===== config.mk =====
export PLATFORM = ihp-sg13g2
export DESIGN_NAME = video_pattern_gen
export DESIGN_NICKNAME = d
export VERILOG_FILES = /design/src/rtl/video_pattern_gen.sv
export SDC_FILE = /design/constraint.sdc
export NUM_CORES = 1
export LEC_CHECK = 0
export ABC_AREA = 0
export BUFFER_PORTS_ARGS = -buffer_cell sg13g2_buf_2
export CAP_MARGIN = 10
export CORE_MARGIN = 20
export CORE_UTILIZATION = 43
export DETAILED_ROUTE_END_ITERATION = 10
export GPL_TIMING_DRIVEN = 1
export SYNTH_ARGS = -nofsm -noshare
export SYNTH_HDL_FRONTEND = slang
export SYNTH_SLANG_ARGS = --single-unit

===== constraint.sdc =====
create_clock -name clk -period 4 [get_ports clk]
set_input_delay 0.4 -clock clk [delete_from_list [all_inputs] [get_ports clk]]
set_output_delay 0.4 -clock clk [all_outputs]
set_load 0.05 [all_outputs]

===== src/rtl/video_pattern_gen.sv =====
// Purpose : synthesizable raster source (do/de/hs/vs/fs) with selectable test patterns.
// Latency : en_i sampled high in IDLE at cycle N -> fs_o/hs_o fall at N+1, first de_o at N+max(P,1).
// Backpr. : none; free-running source, downstream must accept every de_o pixel.
//
// Ports:
//   clk, rst      clock, asynchronous active-high reset
//   en_i          run enable, only looked at on frame boundaries
//   w_i, h_i      active pixels per line / active lines per frame (latched per frame)
//   pat_i         pattern: 0 = x, 1 = y, 2 = x+y+frame, 3 = 8x8 checker
//   do_o, de_o    pixel data / pixel valid (do_o holds while de_o=0)
//   hs_o, vs_o    line sync (0 during active line), frame sync (1 from first line start to last line end)
//   fs_o          one-cycle pulse on the first cycle of each frame
//   busy_o        1 whenever a frame is in progress
module video_pattern_gen #(
    parameter int DATA_WIDTH     = 8,
    parameter int LINE_SIZE_MAX  = 4096,
    parameter int LINE_COUNT_MAX = 4096,
    parameter int DE_I_PERIOD    = 0,
    parameter int H_BLANK        = 44,
    parameter int V_BLANK        = 14
) (
    input  logic                              clk,
    input  logic                              rst,
    input  logic                              en_i,
    input  logic [$clog2(LINE_SIZE_MAX):0]    w_i,
    input  logic [$clog2(LINE_COUNT_MAX):0]   h_i,
    input  logic [1:0]                        pat_i,
    output logic [DATA_WIDTH-1:0]             do_o,
    output logic                              de_o,
    output logic                              hs_o,
    output logic                              vs_o,
    output logic                              fs_o,
    output logic                              busy_o
);

    localparam int XW   = $clog2(LINE_SIZE_MAX) + 1;
    localparam int YW   = $clog2(LINE_COUNT_MAX) + 1;
    // P=0 and P=1 both mean one pixel per clock; the slot counter then stays at 0.
    localparam int PE   = (DE_I_PERIOD < 2) ? 1 : DE_I_PERIOD;
    localparam int SW   = (PE < 3) ? 1 : $clog2(PE);
    localparam int BMAX = (H_BLANK > V_BLANK) ? H_BLANK : V_BLANK;
    localparam int BW   = (BMAX < 3) ? 1 : $clog2(BMAX);

    localparam logic [SW-1:0] SLOT_LAST = SW'(PE - 1);
    localparam logic [SW-1:0] SLOT_ONE  = SW'(1);
    localparam logic [BW-1:0] HB_LAST   = BW'(H_BLANK - 1);
    localparam logic [BW-1:0] VB_LAST   = BW'(V_BLANK - 1);
    localparam logic [BW-1:0] B_ONE     = BW'(1);
    localparam logic [XW-1:0] X_ONE     = XW'(1);
    localparam logic [YW-1:0] Y_ONE     = YW'(1);

    typedef enum logic [1:0] {S_IDLE, S_ACTIVE, S_HBLANK, S_VBLANK} state_t;

    state_t                 r_state, w_state;
    logic [XW-1:0]          r_x, w_x, r_w, w_w;
    logic [YW-1:0]          r_y, w_y, r_h, w_h;
    logic [SW-1:0]          r_slot, w_slot;
    logic [BW-1:0]          r_blank, w_blank;
    logic [1:0]             r_pat, w_pat;
    logic [7:0]             r_frame, w_frame;
    logic [DATA_WIDTH-1:0]  r_do, w_do;
    logic                   r_de, w_de, r_hs, w_hs, r_vs, w_vs, r_fs, w_fs, r_busy, w_busy;
    logic                   w_go, w_start;

    assign w_go = en_i && (w_i != '0) && (h_i != '0);

    // Next-state and counter update. The output registers are loaded from the
    // *next* counters so that every output is a plain flop.
    always_comb begin
        w_state = r_state;
        w_x     = r_x;
        w_y     = r_y;
        w_slot  = r_slot;
        w_blank = r_blank;
        w_w     = r_w;
        w_h     = r_h;
        w_pat   = r_pat;
        w_frame = r_frame;
        w_start = 1'b0;
        case (r_state)
            S_IDLE: begin
                w_start = w_go;
            end
            S_ACTIVE: begin
                if (r_slot == SLOT_LAST) begin
                    if (r_x == r_w - X_ONE) begin
                        w_state = S_HBLANK;
                        w_blank = '0;
                    end else begin
                        w_x    = r_x + X_ONE;
                        w_slot = '0;
                    end
                end else begin
                    w_slot = r_slot + SLOT_ONE;
                end
            end
            S_HBLANK: begin
                if (r_blank == HB_LAST) begin
                    if (r_y == r_h - Y_ONE) begin
                        w_state = S_VBLANK;
                        w_blank = '0;
                    end else begin
                        w_state = S_ACTIVE;
                        w_x     = '0;
                        w_slot  = '0;
                        w_y     = r_y + Y_ONE;
                    end
                end else begin
                    w_blank = r_blank + B_ONE;
                end
            end
            S_VBLANK: begin
                if (r_blank == VB_LAST) begin
                    w_frame = r_frame + 8'd1;
                    w_start = w_go;
                    if (!w_go) begin
                        w_state = S_IDLE;
                    end
                end else begin
                    w_blank = r_blank + B_ONE;
                end
            end
            default: w_state = S_IDLE;
        endcase

        // Frame boundary: configuration is captured only here.
        if (w_start) begin
            w_state = S_ACTIVE;
            w_x     = '0;
            w_y     = '0;
            w_slot  = '0;
            w_w     = w_i;
            w_h     = h_i;
            w_pat   = pat_i;
        end
    end

    always_comb begin
        w_fs   = w_start;
        w_busy = (w_state != S_IDLE);
        w_hs   = (w_state != S_ACTIVE);
        w_de   = (w_state == S_ACTIVE) && (w_slot == SLOT_LAST);
        // vs_o falls together with the hs_o rise that ends the last line.
        w_vs   = (w_state == S_ACTIVE) || ((w_state == S_HBLANK) && (w_y != w_h - Y_ONE));
        w_do   = r_do;
        if (w_de) begin
            case (w_pat)
                2'd0:    w_do = DATA_WIDTH'(w_x);
                2'd1:    w_do = DATA_WIDTH'(w_y);
                2'd2:    w_do = DATA_WIDTH'(w_x) + DATA_WIDTH'(w_y) + DATA_WIDTH'(w_frame);
                default: w_do = (w_x[3] ^ w_y[3]) ? {DATA_WIDTH{1'b1}} : '0;
            endcase
        end
    end

    always_ff @(posedge clk or posedge rst) begin
        if (rst) begin
            r_state <= S_IDLE;
            r_x     <= '0;
            r_y     <= '0;
            r_slot  <= '0;
            r_blank <= '0;
            r_w     <= '0;
            r_h     <= '0;
            r_pat   <= '0;
            r_frame <= '0;
            r_do    <= '0;
            r_de    <= 1'b0;
            r_hs    <= 1'b1;
            r_vs    <= 1'b0;
            r_fs    <= 1'b0;
            r_busy  <= 1'b0;
        end else begin
            r_state <= w_state;
            r_x     <= w_x;
            r_y     <= w_y;
            r_slot  <= w_slot;
            r_blank <= w_blank;
            r_w     <= w_w;
            r_h     <= w_h;
            r_pat   <= w_pat;
            r_frame <= w_frame;
            r_do    <= w_do;
            r_de    <= w_de;
            r_hs    <= w_hs;
            r_vs    <= w_vs;
            r_fs    <= w_fs;
            r_busy  <= w_busy;
        end
    end

    assign do_o   = r_do;
    assign de_o   = r_de;
    assign hs_o   = r_hs;
    assign vs_o   = r_vs;
    assign fs_o   = r_fs;
    assign busy_o = r_busy;

endmodule


# Word-level counts from Yosys, hierarchy flattened
# Cells that the tools add are included.
[op_classes] n_addsub=10 eq_ne=21 n_mux=37 bitwise=2 reduce_logical=14
[ops] cell="$mux W13" n=10
[ops] cell="$sub A13 B1 Y13 const B" n=3
[ops] cell="$mux W6" n=5
[ops] cell="$add A13 B1 Y13 const B" n=2
[ops] cell="$eq A13 B13 Y1" n=2
[ops] cell="$pmux W13 S2" n=1
[ops] cell="$reduce_bool A13 Y1" n=2
[ops] cell="$mux W8" n=3
[ops] cell="$pmux W8 S3" n=1
[ops] cell="$pmux W6 S3" n=1
[ops] cell="$add A8 B8 Y8" n=2
[ops] cell="$mux W2" n=8
[ops] cell="$ne A3 B3 Y1 const B" n=5
[ops] cell="$ne A13 B13 Y1" n=1
[ops] cell="$reduce_and A5 Y1" n=2
[ops] cell="$add A8 B1 Y8 const B" n=1
[ops] cell="$eq A2 B2 Y1 const B" n=4
[ops] cell="$add A6 B1 Y6 const B" n=1
[ops] cell="$eq A2 B1 Y1 const B" n=3
[ops] cell="$eq A6 B4 Y1 const B" n=1
[ops] cell="$eq A6 B6 Y1 const B" n=1
[ops] cell="$ne A2 B2 Y1 const B" n=3
[ops] cell="$pmux W2 S3" n=1
[ops] cell="$reduce_bool A3 Y1" n=2
[ops] cell="other kinds (10)" n=19
[totals] register_bits=84 inputBits=31 output_inout_bits=13 word_cells=100

# Logic depth before layout (Yosys ltp)
# Gate-level depths: netlist of run 1.
[depth] word_depth=10 depth_mapped=19 ltp_nobuf=16

# Worst setup path before layout of run 1
# Ideal clock, no wire load.
[synth_path] path_type="register to register" start="register r_w[1]" end="register r_do[7] (netlist: do_o[7])" setup_ps=130 t_arrival_ps=2364 required_time_ps=3870 path_slack_ps=1506 stages_incl_launch_ff=17 n_path_buf=1 period_less_slack_ps=2494 path_cell_list="dfrbpq_1 buf_8 nor4_2 nand4_1 mux2_1 nand4_1 nor4_2 or4_1 mux2_1 mux2_2 xnor2_1 nor2_1 nor3_1 o21ai_1 nand2_2 a221oi_1 a22oi_1"
[synth_via] elab_chain_cells=9 elab_cells_between_ends=17 cone_classes="3 x add/sub; 2 x eq/ne; 10 x mux; 1 x bitwise; 1 x reduce/logical"
[synth_rtl] element="start, declared" line_no="55" source="logic [XW-1:0] r_x, w_x, r_w, w_w;"
[synth_rtl] element="start signal, assigned" line_no="179" source="r_w <= w_w;"
[synth_rtl] element="$sub A13 B1 Y13 (*)" line_no="86" source="if (r_x == r_w - X_ONE) begin"
[synth_rtl] element="$eq A13 B13 Y1 (*)" line_no="86"
[synth_rtl] element="$mux W13" line_no="86"
[synth_rtl] element="$mux W13" line_no="85" source="if (r_slot == SLOT_LAST) begin"
[synth_rtl] element="$pmux W13 S2" line_no="80" source="case (r_state)"
[synth_rtl] element="$mux W13" line_no="127" source="if (w_start) begin"
[synth_rtl] element="$add A8 B8 Y8 / $xor A1 B1 Y1 (equally long branches)" line_no="150, 151"
[synth_rtl] element="$add A8 B8 Y8 / $mux W8 (equally long branches)" line_no="150, 151"
[synth_rtl] element="$pmux W8 S3" line_no="147" source="case (w_pat)"
[synth_rtl] element="end signal, assigned" line_no="183" source="r_do <= w_do;"
[synth_rtl] element="end, declared" line_no="61" source="logic [DATA_WIDTH-1:0] r_do, w_do;"
# Every way passes the cells marked *; elsewhere a longest branch is shown, timed or not. The select of a mux whose other input is x is not followed.
# A chain may end at the register's enable or synchronous reset.

# Worst setup path in the final report of run 1
[layout_path] start="register r_h[0]" end="register r_do[7] (netlist: do_o[7])"
[layout_via] elab_chain_cells=9 elab_cells_between_ends=26 cone_classes="3 x add/sub; 2 x eq/ne; 18 x mux; 2 x bitwise; 1 x reduce/logical"
[layout_rtl] element="start, declared" line_no="56" source="logic [YW-1:0] r_y, w_y, r_h, w_h;"
[layout_rtl] element="start signal, assigned" line_no="180" source="r_h <= w_h;"
[layout_rtl] element="$sub A13 B1 Y13" line_no="99" source="if (r_y == r_h - Y_ONE) begin"
[layout_rtl] element="$eq A13 B13 Y1" line_no="99"
[layout_rtl] element="$mux W13" line_no="99"
[layout_rtl] element="$mux W13" line_no="98" source="if (r_blank == HB_LAST) begin"
[layout_rtl] element="$pmux W13 S2" line_no="80"
[layout_rtl] element="$mux W13" line_no="127"
[layout_rtl] element="net w_x[1]" line_no="55"
[layout_rtl] element="$add A8 B8 Y8 (2 in a row)" line_no="150" source="2'd2: w_do = DATA_WIDTH'(w_x) + DATA_WIDTH'(w_y) + DATA_WIDTH'(w_frame);"
[layout_rtl] element="$pmux W8 S3" line_no="147"
# The timed path passes the listed nets, and every way through them passes these cells. The select of a mux whose other input is x is not followed.

==> results of run 1 <==
[state kept, by name (all words and copies together) (netlist names)]
signal	count
hs_o	1
r_slot	1
r_x	13
de_o	1
r_state	2
r_blank	6
r_frame	8
do_o	8
fs_o	1
busy_o	1
r_w	13
vs_o	1
r_pat	2
r_y	13
r_h	13
[worst paths after layout]
check,depth (start not counted),start,to,slack (ps)
max in group asynchronous,5,rst,r_w[5]$_DFFE_PP0P_,2760
min,3,w_i[9],r_w[9]$_DFFE_PP0P_,270
max reg2reg,19,r_h[0]$_DFF_PP0_,do_o[7]$_DFFE_PP0P_,700
min in group asynchronous,2,rst,r_frame[7]$_DFF_PP0_,440
max,19,r_h[0]$_DFF_PP0_,do_o[7]$_DFFE_PP0P_,700
min reg2reg,2,do_o[4]$_DFFE_PP0P_,do_o[4]$_DFFE_PP0P_,290
[cell families after synthesis]
group           synth area share, %
flops                          37.5
mux                            7.29
buf+inv                        6.02
compound gates                 13.2
simple gates                   26.6
xor+xnor                       9.39
[routing by layer]
metal   vias up  wire length (um)  global-route usage (%)
Metal4        2               961                   0.191
Metal2     2548             12200                    20.1
Metal5        -                 5                       0
Metal3      167             10100                    12.3
Metal1     2757                 -                       -
[worst register-to-register path, delay by kind of cell (launching register included)]
kind	cells	stage delay, ps
and+or+nand+nor	9	1610
DFF	1	210
AOI/OAI and AO/OA	6	760
buffers and inverters	4	590
[area by class of cell]
class,instances,area [sq um]
fill,1452,12700
clock inverter,12,65.3
inverter,44,247
multi-input combinational,568,6200
clock buffer,17,749
sequential,84,4120
timing repair buffer,80,660
[placed cells by master (no fill, tap or decap), types with 5 or more instances in the layout]
| cell type | count |
|---|---|
| a22oi_1 | 16 |
| nand3_1 | 26 |
| inv_1 | 54 |
| a221oi_1 | 12 |
| a21oi_1 | 44 |
| or2_1 | 13 |
| and2_1 | 15 |
| buf_2 | 44 |
| mux2_1 | 43 |
| buf_1 | 36 |
| nand2_1 | 57 |
| nor4_1 | 11 |
| nor2_1 | 51 |
| and3_1 | 8 |
| nand3b_1 | 9 |
| buf_16 | 16 |
| nor4_2 | 6 |
| or4_1 | 5 |
| nor2b_1 | 21 |
| nor3_1 | 28 |
| nand4_1 | 18 |
| nand2b_1 | 20 |
| o21ai_1 | 57 |
| and4_1 | 5 |
| a21o_1 | 10 |
| xnor2_1 | 44 |
| xor2_1 | 27 |
| dfrbpq_1 | 84 |
[synthesized netlist by cell type, drive strengths merged]
master / instances / area share, %
and4: 5 / 0.66
or4: 6 / 0.81
xnor2: 44 / 5.8
and3: 10 / 1.2
nor2: 55 / 3.8
nand2b: 20 / 1.7
o21ai: 57 / 4.7
a22oi: 16 / 1.6
nor3: 29 / 2.5
nand2: 61 / 4.2
mux2: 44 / 7.3
a21oi: 48 / 4.2
dfrbpq: 84 / 38
xor2: 27 / 3.6
nand3b: 9 / 1.0
or3: 4 / 0.46
nand3: 26 / 2.1
nand4: 18 / 1.8
nor4: 17 / 2.3
buf: 42 / 3.8
a221oi: 12 / 1.6
inv: 44 / 2.2
a21o: 10 / 1.2
and2: 15 / 1.2
nor2b: 22 / 1.9
or2: 13 / 1.1
[power by group through the flow]
stage,Sequential [mW],Clock (mW),Combinational (mW)
3_5_place_dp,1.75,0,1.73
6_report,1.74,0.891,1.76
4_1_cts,1.74,0.908,1.75
3_3_place_gp,1.74,0,1.67
5_1_grt,1.77,0.942,1.94
2_1_floorplan,1.72,0,1.38
[through the flow]
| step | hold WS, ps | cell area [sq um] | util, % |
|---|---|---|---|
| after CTS | 238 | 12000 | 48.7 |
| after detailed placement | 282 | 11200 | 45.4 |
| final | 266 | 12000 | 48.7 |
| after floorplan | 272 | 11000 | - |
| after global routing | 240 | 12000 | 48.7 |
| after global placement | 280 | 11200 | 45.4 |
==> qor.yml, run 1 <==
outcome:
  status: "finished with violations"
  violations: "max-fanout violations"
grt:
  grt_pass1_wl_um: 36000
  antenna_found_initial: 0
  grt_overflow: 0
  grt_usage_pct: 7.91
  grt_max_degree: 17
  grt_pass1_vias: 5422
worst_setup_path:
  crit_type: "flop to flop"
  crit_family: "simple AND/OR/NAND/NOR gates"
  cp_max_fo: 7
  cp-start-kind: "flop"
  cp.required_ps: 4170
  end_kind: "flop"
  cp.arrival_ps: 3470
  crit_path_frequent_cell: "buf_1"
  cp_cell_sequence: "buf_1, nor4_2, and4_1, nor4_2, a21oi_1, nand4_1, buf_1, a21oi_1, nor3_1, nand2b_1, inv_4, buf_1, or3_1, and3_1, o21ai_1, o21ai_1, nand2_2, a221oi_1, a22oi_1"
  crit_path_max_incr_delay_ps: 400
  crit_path_top_delay_cell: "nand4_1"
  crit_buf_inv: 4
pwr:
  p_leak_nw: 854
  total_power_mw: 4.39
  p_sw_share_pct: 34.1
  p_seq_share_pct: 39.6
  clock_power_share_pct: 20.3
  pwr-share-comb_pct: 40.1
  power.internal_mw: 2.89
  power_switching_mw: 1.50
  vdd_drop_max_v: 0.00373
  pwr_density_cell_nw_per_um2: 365
die:
  taps: 0
  io_pins: 44
  core_area_sq_um: 24700
  initial_utilization_pct: 44.4
  die_w_um: 200
  dieHeight_um: 200
  die_area_sq_um: 39900
  placementRows: 41
synth:
  syn_nets: 769
  ys_types: 40
  netlist_instances: 738
  ys_seq_area_share_pct: 37.5
  ys_ff_latch: 84
  syn_area_sq_um: 11000
  ys_warn_count: 1
  avgSynthCellArea_sq_um: 14.9
sta:
  setup_viol: 0
  finalSetupTns_ps: 0
  finalCritPeriodShare_pct: 82.5
  max_freq_ghz: 0.303
  maxSlewViolCount: 0
  fin_crit_ps: 3300
  slew_headroom_pct: 83.1
  worst_pin_slew_ps: 423
  fin_ws_ps: 701
  rsz0062_at_grt: "false"
  hold_violations: 0
  drv_fanout: 1
  fin_worst_skew_ps: 8.87
clocking:
  numCtsBuffers: 17
  cts_tree: "done"
  cts_buffer_depth: 2
  ctsHoldBuffers: 0
  cts_resized: 0
  clock_latency_ps: 300
  cts_root_buf: "buf_8"
  cts_setup_buffers: 0
  cts.sink_count: 84
  clk_pin_slew_ps: 30
  cts_htree_levels: 4
placed_design:
  placedCellCount: 776
  place_ws_ps: 684
  port_buffers: 43
  routabilityCongestion: 0.481
  hpwl_um: 18400
layout:
  layout-drive-gt1-share_pct: 10.8
  area_delta_synth_final_pct: 9.67
  diodes: 0
  fin_cells: 805
  nets: 826
flow_run:
  cap_violations: 0
route:
  drt-wirelength-per-cell_um: 28.9
  routed-via-count: 5474
  drc_errors: 0
  viasPerCell: 6.80
  wl_um: 23300
  final_antenna_net_count: 0
  initialDrtViolationCount: 350
  drt-pass1-iter-count: 5
worst_hold_path:
  min_path_type: "input pin to flop"
(Power assumes the default switching activity.)
==> inputs of run 2 (changes only) <==
==> constraint.sdc (replaced) <==
create_clock -name clk -period 2.8 [get_ports clk]
set_input_delay 0.28 -clock clk [delete_from_list [all_inputs] [get_ports clk]]
set_output_delay 0.28 -clock clk [all_outputs]
set_load 0.05 [all_outputs]
==> run 2 against run 1 <==
The run ends with max-fanout violations, negative setup slack unresolved. Non-clock buffer count increased by 74. Combinational power increased by 59%. Sequential power increased by 41%. Highest routed layer is now Metal4. Largest power group unchanged.
==> qor.yml, run 2 (synthesized netlist as in run 1, its figures left out) <==
outcome:
  status: "finished with violations"
  violations: "max-fanout violations, negative setup slack"
die:
  io_pins: 44
  die_w_um: 200
  taps: 0
  dieHeight_um: 200
  initial_utilization_pct: 44.4
  placementRows: 41
  core_area_sq_um: 24700
  die_area_sq_um: 39900
layout:
  layout.area.seq_sq_um: 4120
  nFillCells: 1466
  layout_common_cells: "buf_1, dfrbpq_1, o21ai_1"
  layout-drive-gt1-share_pct: 13.3
  layout_commonest_cell: "buf_1"
  post-route-cell-area_sq_um: 12700
  nets: 900
  fin_cells: 879
  utilization_pct: 51.5
  multi_input_area_sq_um: 6290
  area_delta_synth_final_pct: 15.9
  diodes: 0
worst_setup_path:
  reg2reg_to: "do_o[5]$_DFFE_PP0P_"
  cp_max_fo: 8
  crit_type: "flop to flop"
  r2r_cells: 19
  cp.required_ps: 2970
  cp-start-kind: "flop"
  end_kind: "flop"
  cp.arrival_ps: 2990
  rrSetupSlack_ps: -20
  rr_startpoint: "r_w[2]$_DFFE_PP0P_"
route:
  drc_errors: 0
  viasPerCell: 6.62
  drt-wirelength-per-cell_um: 27.4
  final_antenna_net_count: 0
  wl_um: 24100
  routed-via-count: 5823
  drt-pass1-iter-count: 4
  initialDrtViolationCount: 307
placed_design:
  routabilityCongestion: 0.480
  placedCellCount: 818
  hpwl_um: 19000
  port_buffers: 43
  placed_area_sq_um: 11500
clocking:
  cts_htree_levels: 4
  cts_root_buf: "buf_8"
  clk_pin_slew_ps: 30
  cts_tree: "done"
  cts.sink_count: 84
  ctsHoldBuffers: 0
  clock_latency_ps: 310
  numCtsBuffers: 17
  cts_buffer_depth: 2
sta:
  maxSlewViolCount: 0
  drv_fanout: 1
  slew_headroom_pct: 87.7
  finalSetupTns_ps: -47.8
  worst_pin_slew_ps: 308
  fin_ws_ps: -24.2
  finalCritPeriodShare_pct: 101
  rsz0062_at_grt: "true"
  max_freq_ghz: 0.354
  setup_viol: 3
  hold_violations: 0
  fin_worst_skew_ps: 17.4
  fin_crit_ps: 2820
grt:
  grt_pass1_wl_um: 36900
  grt_usage_pct: 8.08
  grt_max_degree: 17
  antenna_found_initial: 0
  grt_pass1_vias: 5648
  grt_overflow: 0
worst_hold_path:
  whs_endpoint: "r_w[9]$_DFFE_PP0P_"
  hold_start: "w_i[9]"
  min_path_type: "input pin to flop"
  holdPathStages: 3
pwr:
  total_power_mw: 6.53
  pwr_density_cell_nw_per_um2: 514
  vdd_drop_max_v: 0.00523
  p_leak_nw: 810
flow_run:
  cap_violations: 0
run 2: cell count changes in the layout (fill, tap and decap cells not counted), sizes merged:
cell  change
buf      +74
run 2: cell type report:
cell class / count / area share (%)
Clock buffer: 17 / 5.89
Timing Repair Buffer: 154 / 9.86
Multi-Input combinational cell: 568 / 49.4
Clock inverter: 12 / 0.514
Sequential cell: 84 / 32.4
Inverter: 44 / 1.94
run 2: worst max path at each step:
| stage | startpoint | to | slack, ps | depth (start not counted) |
|---|---|---|---|---|
| floorplan | r_w[1]$_DFFE_PP0P_ | do_o[7]$_DFFE_PP0P_ | 310 | 16 |
| detailed placement | r_w[0]$_DFFE_PP0P_ | do_o[4]$_DFFE_PP0P_ | 20 | 18 |
| global placement | w_i[3] | do_o[4]$_DFFE_PP0P_ | 30 | 17 |
| CTS | r_w[0]$_DFFE_PP0P_ | do_o[4]$_DFFE_PP0P_ | 7 | 18 |
| global route | r_w[2]$_DFFE_PP0P_ | do_o[5]$_DFFE_PP0P_ | -170 | 19 |
| finish | r_w[2]$_DFFE_PP0P_ | do_o[5]$_DFFE_PP0P_ | -20 | 19 |
run 2: per-stage QoR:
stage | worst slack (ps) | hold WS, ps
finish | -24.2 | 146
global route | -172 | 90.3
CTS | 6.62 | 125
detailed placement | 17.8 | 282
global placement | 28.9 | 282
floorplan | 306 | 272
run 2: where the power goes:
group / internal (mW) / switching (mW)
Clock: 0.869 / 0.416
Sequential: 2.20 / 0.245
Combinational: 1.21 / 1.59
run 2: critical path: stages, from the launching register on:
cell and delay [ps]:
dfrbpq_2 190, nor4_2 190, buf_2 170, buf_1 80, nand4_1 140, xnor2_1 170
nand2_2 80, or4_2 340, and3_2 150, a221oi_1 110, xnor2_1 140, xnor2_1 130
buf_1 100, nor2b_2 40, o21ai_1 180, buf_1 130, a21oi_2 70, o21ai_1 100
nor2b_1 120, a22oi_1 60
run 2: metal layers:
| metal | wire length [um] | track usage (%) |
|---|---|---|
| Metal2 | 12500 | 20.4 |
| Metal3 | 10700 | 12.8 |
| Metal4 | 881 | 0 |
| Metal5 | 0 | 0 |
run 2: what timing repair did:
item	in CTS	in global routing
setup buffers	0	32
pin swaps	1	38
resized for setup	0	27
setup endpoints to repair	1	7
==> inputs of run 3 (changes only) <==
--- a/config.mk
+++ b/config.mk
@@ -8,8 +8,8 @@
 export ABC_AREA = 0
 export BUFFER_PORTS_ARGS = -buffer_cell sg13g2_buf_2
 export CAP_MARGIN = 10
-export CORE_MARGIN = 20
 export CORE_UTILIZATION = 43
+export CTS_CLUSTER_SIZE = 8
 export DETAILED_ROUTE_END_ITERATION = 10
 export GPL_TIMING_DRIVEN = 1
 export SYNTH_ARGS = -nofsm -noshare
==> run 3 against run 2 <==
Sequential share of layout area fell by 0.064 points. Register-to-register slack improved by 200 ps. The run ends with max-fanout violations unresolved. Total power down 0.70%. Wire length is 1.4% lower. Critical path type unchanged. Critical endpoint is now do_o[4]$_DFFE_PP0P_.
==> qor.yml, run 3 (synthesized netlist as in run 1, its figures left out) <==
outcome:
  status: "finished with violations"
  violations: "max-fanout violations"
pwr:
  total_power_mw: 6.49
  p_leak_nw: 820
  vdd_drop_max_v: 0.0106
  pwr_density_cell_nw_per_um2: 509
grt:
  antenna_found_initial: 0
  grt_pass1_vias: 5724
  grt_pass1_wl_um: 37000
  grt_usage_pct: 8.38
  grt_max_degree: 17
  grt_overflow: 0
route:
  wl_um: 23700
  drt-wirelength-per-cell_um: 27.2
  final_antenna_net_count: 0
  drc_errors: 0
  routed-via-count: 5767
  initialDrtViolationCount: 437
  drt-pass1-iter-count: 4
  viasPerCell: 6.60
sta:
  max_freq_ghz: 0.381
  slew_headroom_pct: 87.0
  finalCritPeriodShare_pct: 93.8
  fin_crit_ps: 2630
  hold_violations: 0
  drv_fanout: 1
  hold_ws_ps: 149
  worst_pin_slew_ps: 326
  rsz0062_at_grt: "true"
  setup_viol: 0
  fin_worst_skew_ps: 7.53
  maxSlewViolCount: 0
  fin_ws_ps: 173
worst_hold_path:
  whs_endpoint: "r_w[4]$_DFFE_PP0P_"
  holdPathStages: 3
  hold_start: "w_i[4]"
  min_path_type: "input pin to flop"
die:
  core_area_sq_um: 24700
  die_w_um: 195
  taps: 0
  dieHeight_um: 195
  placementRows: 41
  initial_utilization_pct: 44.4
  io_pins: 44
  die_area_sq_um: 37900
worst_setup_path:
  r2r_cells: 16
  cp.required_ps: 2980
  end_kind: "flop"
  cp_max_fo: 8
  cp.arrival_ps: 2800
  cp-startpoint: "r_w[0]$_DFFE_PP0P_"
  crit_type: "flop to flop"
  reg2reg_to: "do_o[4]$_DFFE_PP0P_"
  rrSetupSlack_ps: 170
  cp-start-kind: "flop"
  rr_startpoint: "r_w[0]$_DFFE_PP0P_"
layout:
  layout.area.seq_sq_um: 4120
  layout-drive-gt1-share_pct: 14.2
  diodes: 0
  nFillCells: 1406
  area_delta_synth_final_pct: 16.2
  nets: 895
  multi_input_area_sq_um: 6340
  layout_common_cells: "buf_1, dfrbpq_1, nand2_1, o21ai_1, inv_1"
  layout_commonest_cell: "buf_1"
placed_design:
  place_ws_ps: -185
  hpwl_um: 18600
  port_buffers: 43
  routabilityCongestion: 0.489
clocking:
  cts_buffer_depth: 2
  cts_root_buf: "buf_8"
  cts.sink_count: 84
  cts_tree: "done"
  clock_latency_ps: 310
  clk_pin_slew_ps: 30
  numCtsBuffers: 17
  cts_htree_levels: 4
flow_run:
  cap_violations: 0
-- run 3: worst max-delay path by stage --
stage                     slack (ps)             endpoint  cells past startpoint
final                            170  do_o[4]$_DFFE_PP0P_                     16
after global routing              -9  do_o[4]$_DFFE_PP0P_                     16
after CTS                         30       vs_o$_DFF_PP0_                     18
after detailed placement        -180       vs_o$_DFF_PP0_                     16
after global placement          -200       vs_o$_DFF_PP0_                     16
after floorplan                  310  do_o[7]$_DFFE_PP0P_                     16
-- run 3: per-stage QoR --
stage	std cells	area [sq um]	setup TNS (ps)	util, %
CTS	856	12400	0	50.4
finish	874	12700	0	51.6
global placement	826	11600	-226	47.0
global route	874	12700	-25.5	51.6
floorplan	738	11000	0	-
detailed placement	826	11600	-188	47.0
-- run 3: power breakdown --
group          internal [mW]  total [mW]  switching [mW]
Combinational           1.19        2.74            1.55
Sequential              2.20        2.46           0.261
Clock                  0.869        1.29           0.417
-- run 3: worst max-delay path, cell delays in order, from the launching register on --
cell	delay, ps
dfrbpq_2	190
nor4_2	170
nand4_1	160
mux2_1	180
nand4_1	160
or4_2	320
buf_1	100
nand3_1	50
mux2_1	210
xnor2_1	110
nor2_1	100
xnor2_1	190
buf_2	140
xor2_1	120
xnor2_1	100
a221oi_1	160
a21oi_1	60
-- run 3: repair_timing --
item,in CTS,in global routing
gates cloned,0,0
gates resized for setup,1,29
hold endpoints to repair,0,0
hold buffers,0,0
setup buffers,1,18
endpoints found under the setup margin,1,6
pin swaps,1,30
-- run 3: area by class of cell --
cell class / instances / share of cell area [%]
flip-flops and latches: 84 / 32.3
inverters: 44 / 1.94
multi-input cells: 568 / 49.7
repair buffers: 149 / 9.66
clock buffers: 17 / 5.88
clock inverters: 12 / 0.512
-- run 3: metal layers --
layer,wire (um),share of wire [%],GRT usage [%]
Metal2,12000,50,20.9
Metal3,10600,45,13.2
Metal4,1190,5.0,0.278
Metal5,8,0.034,0
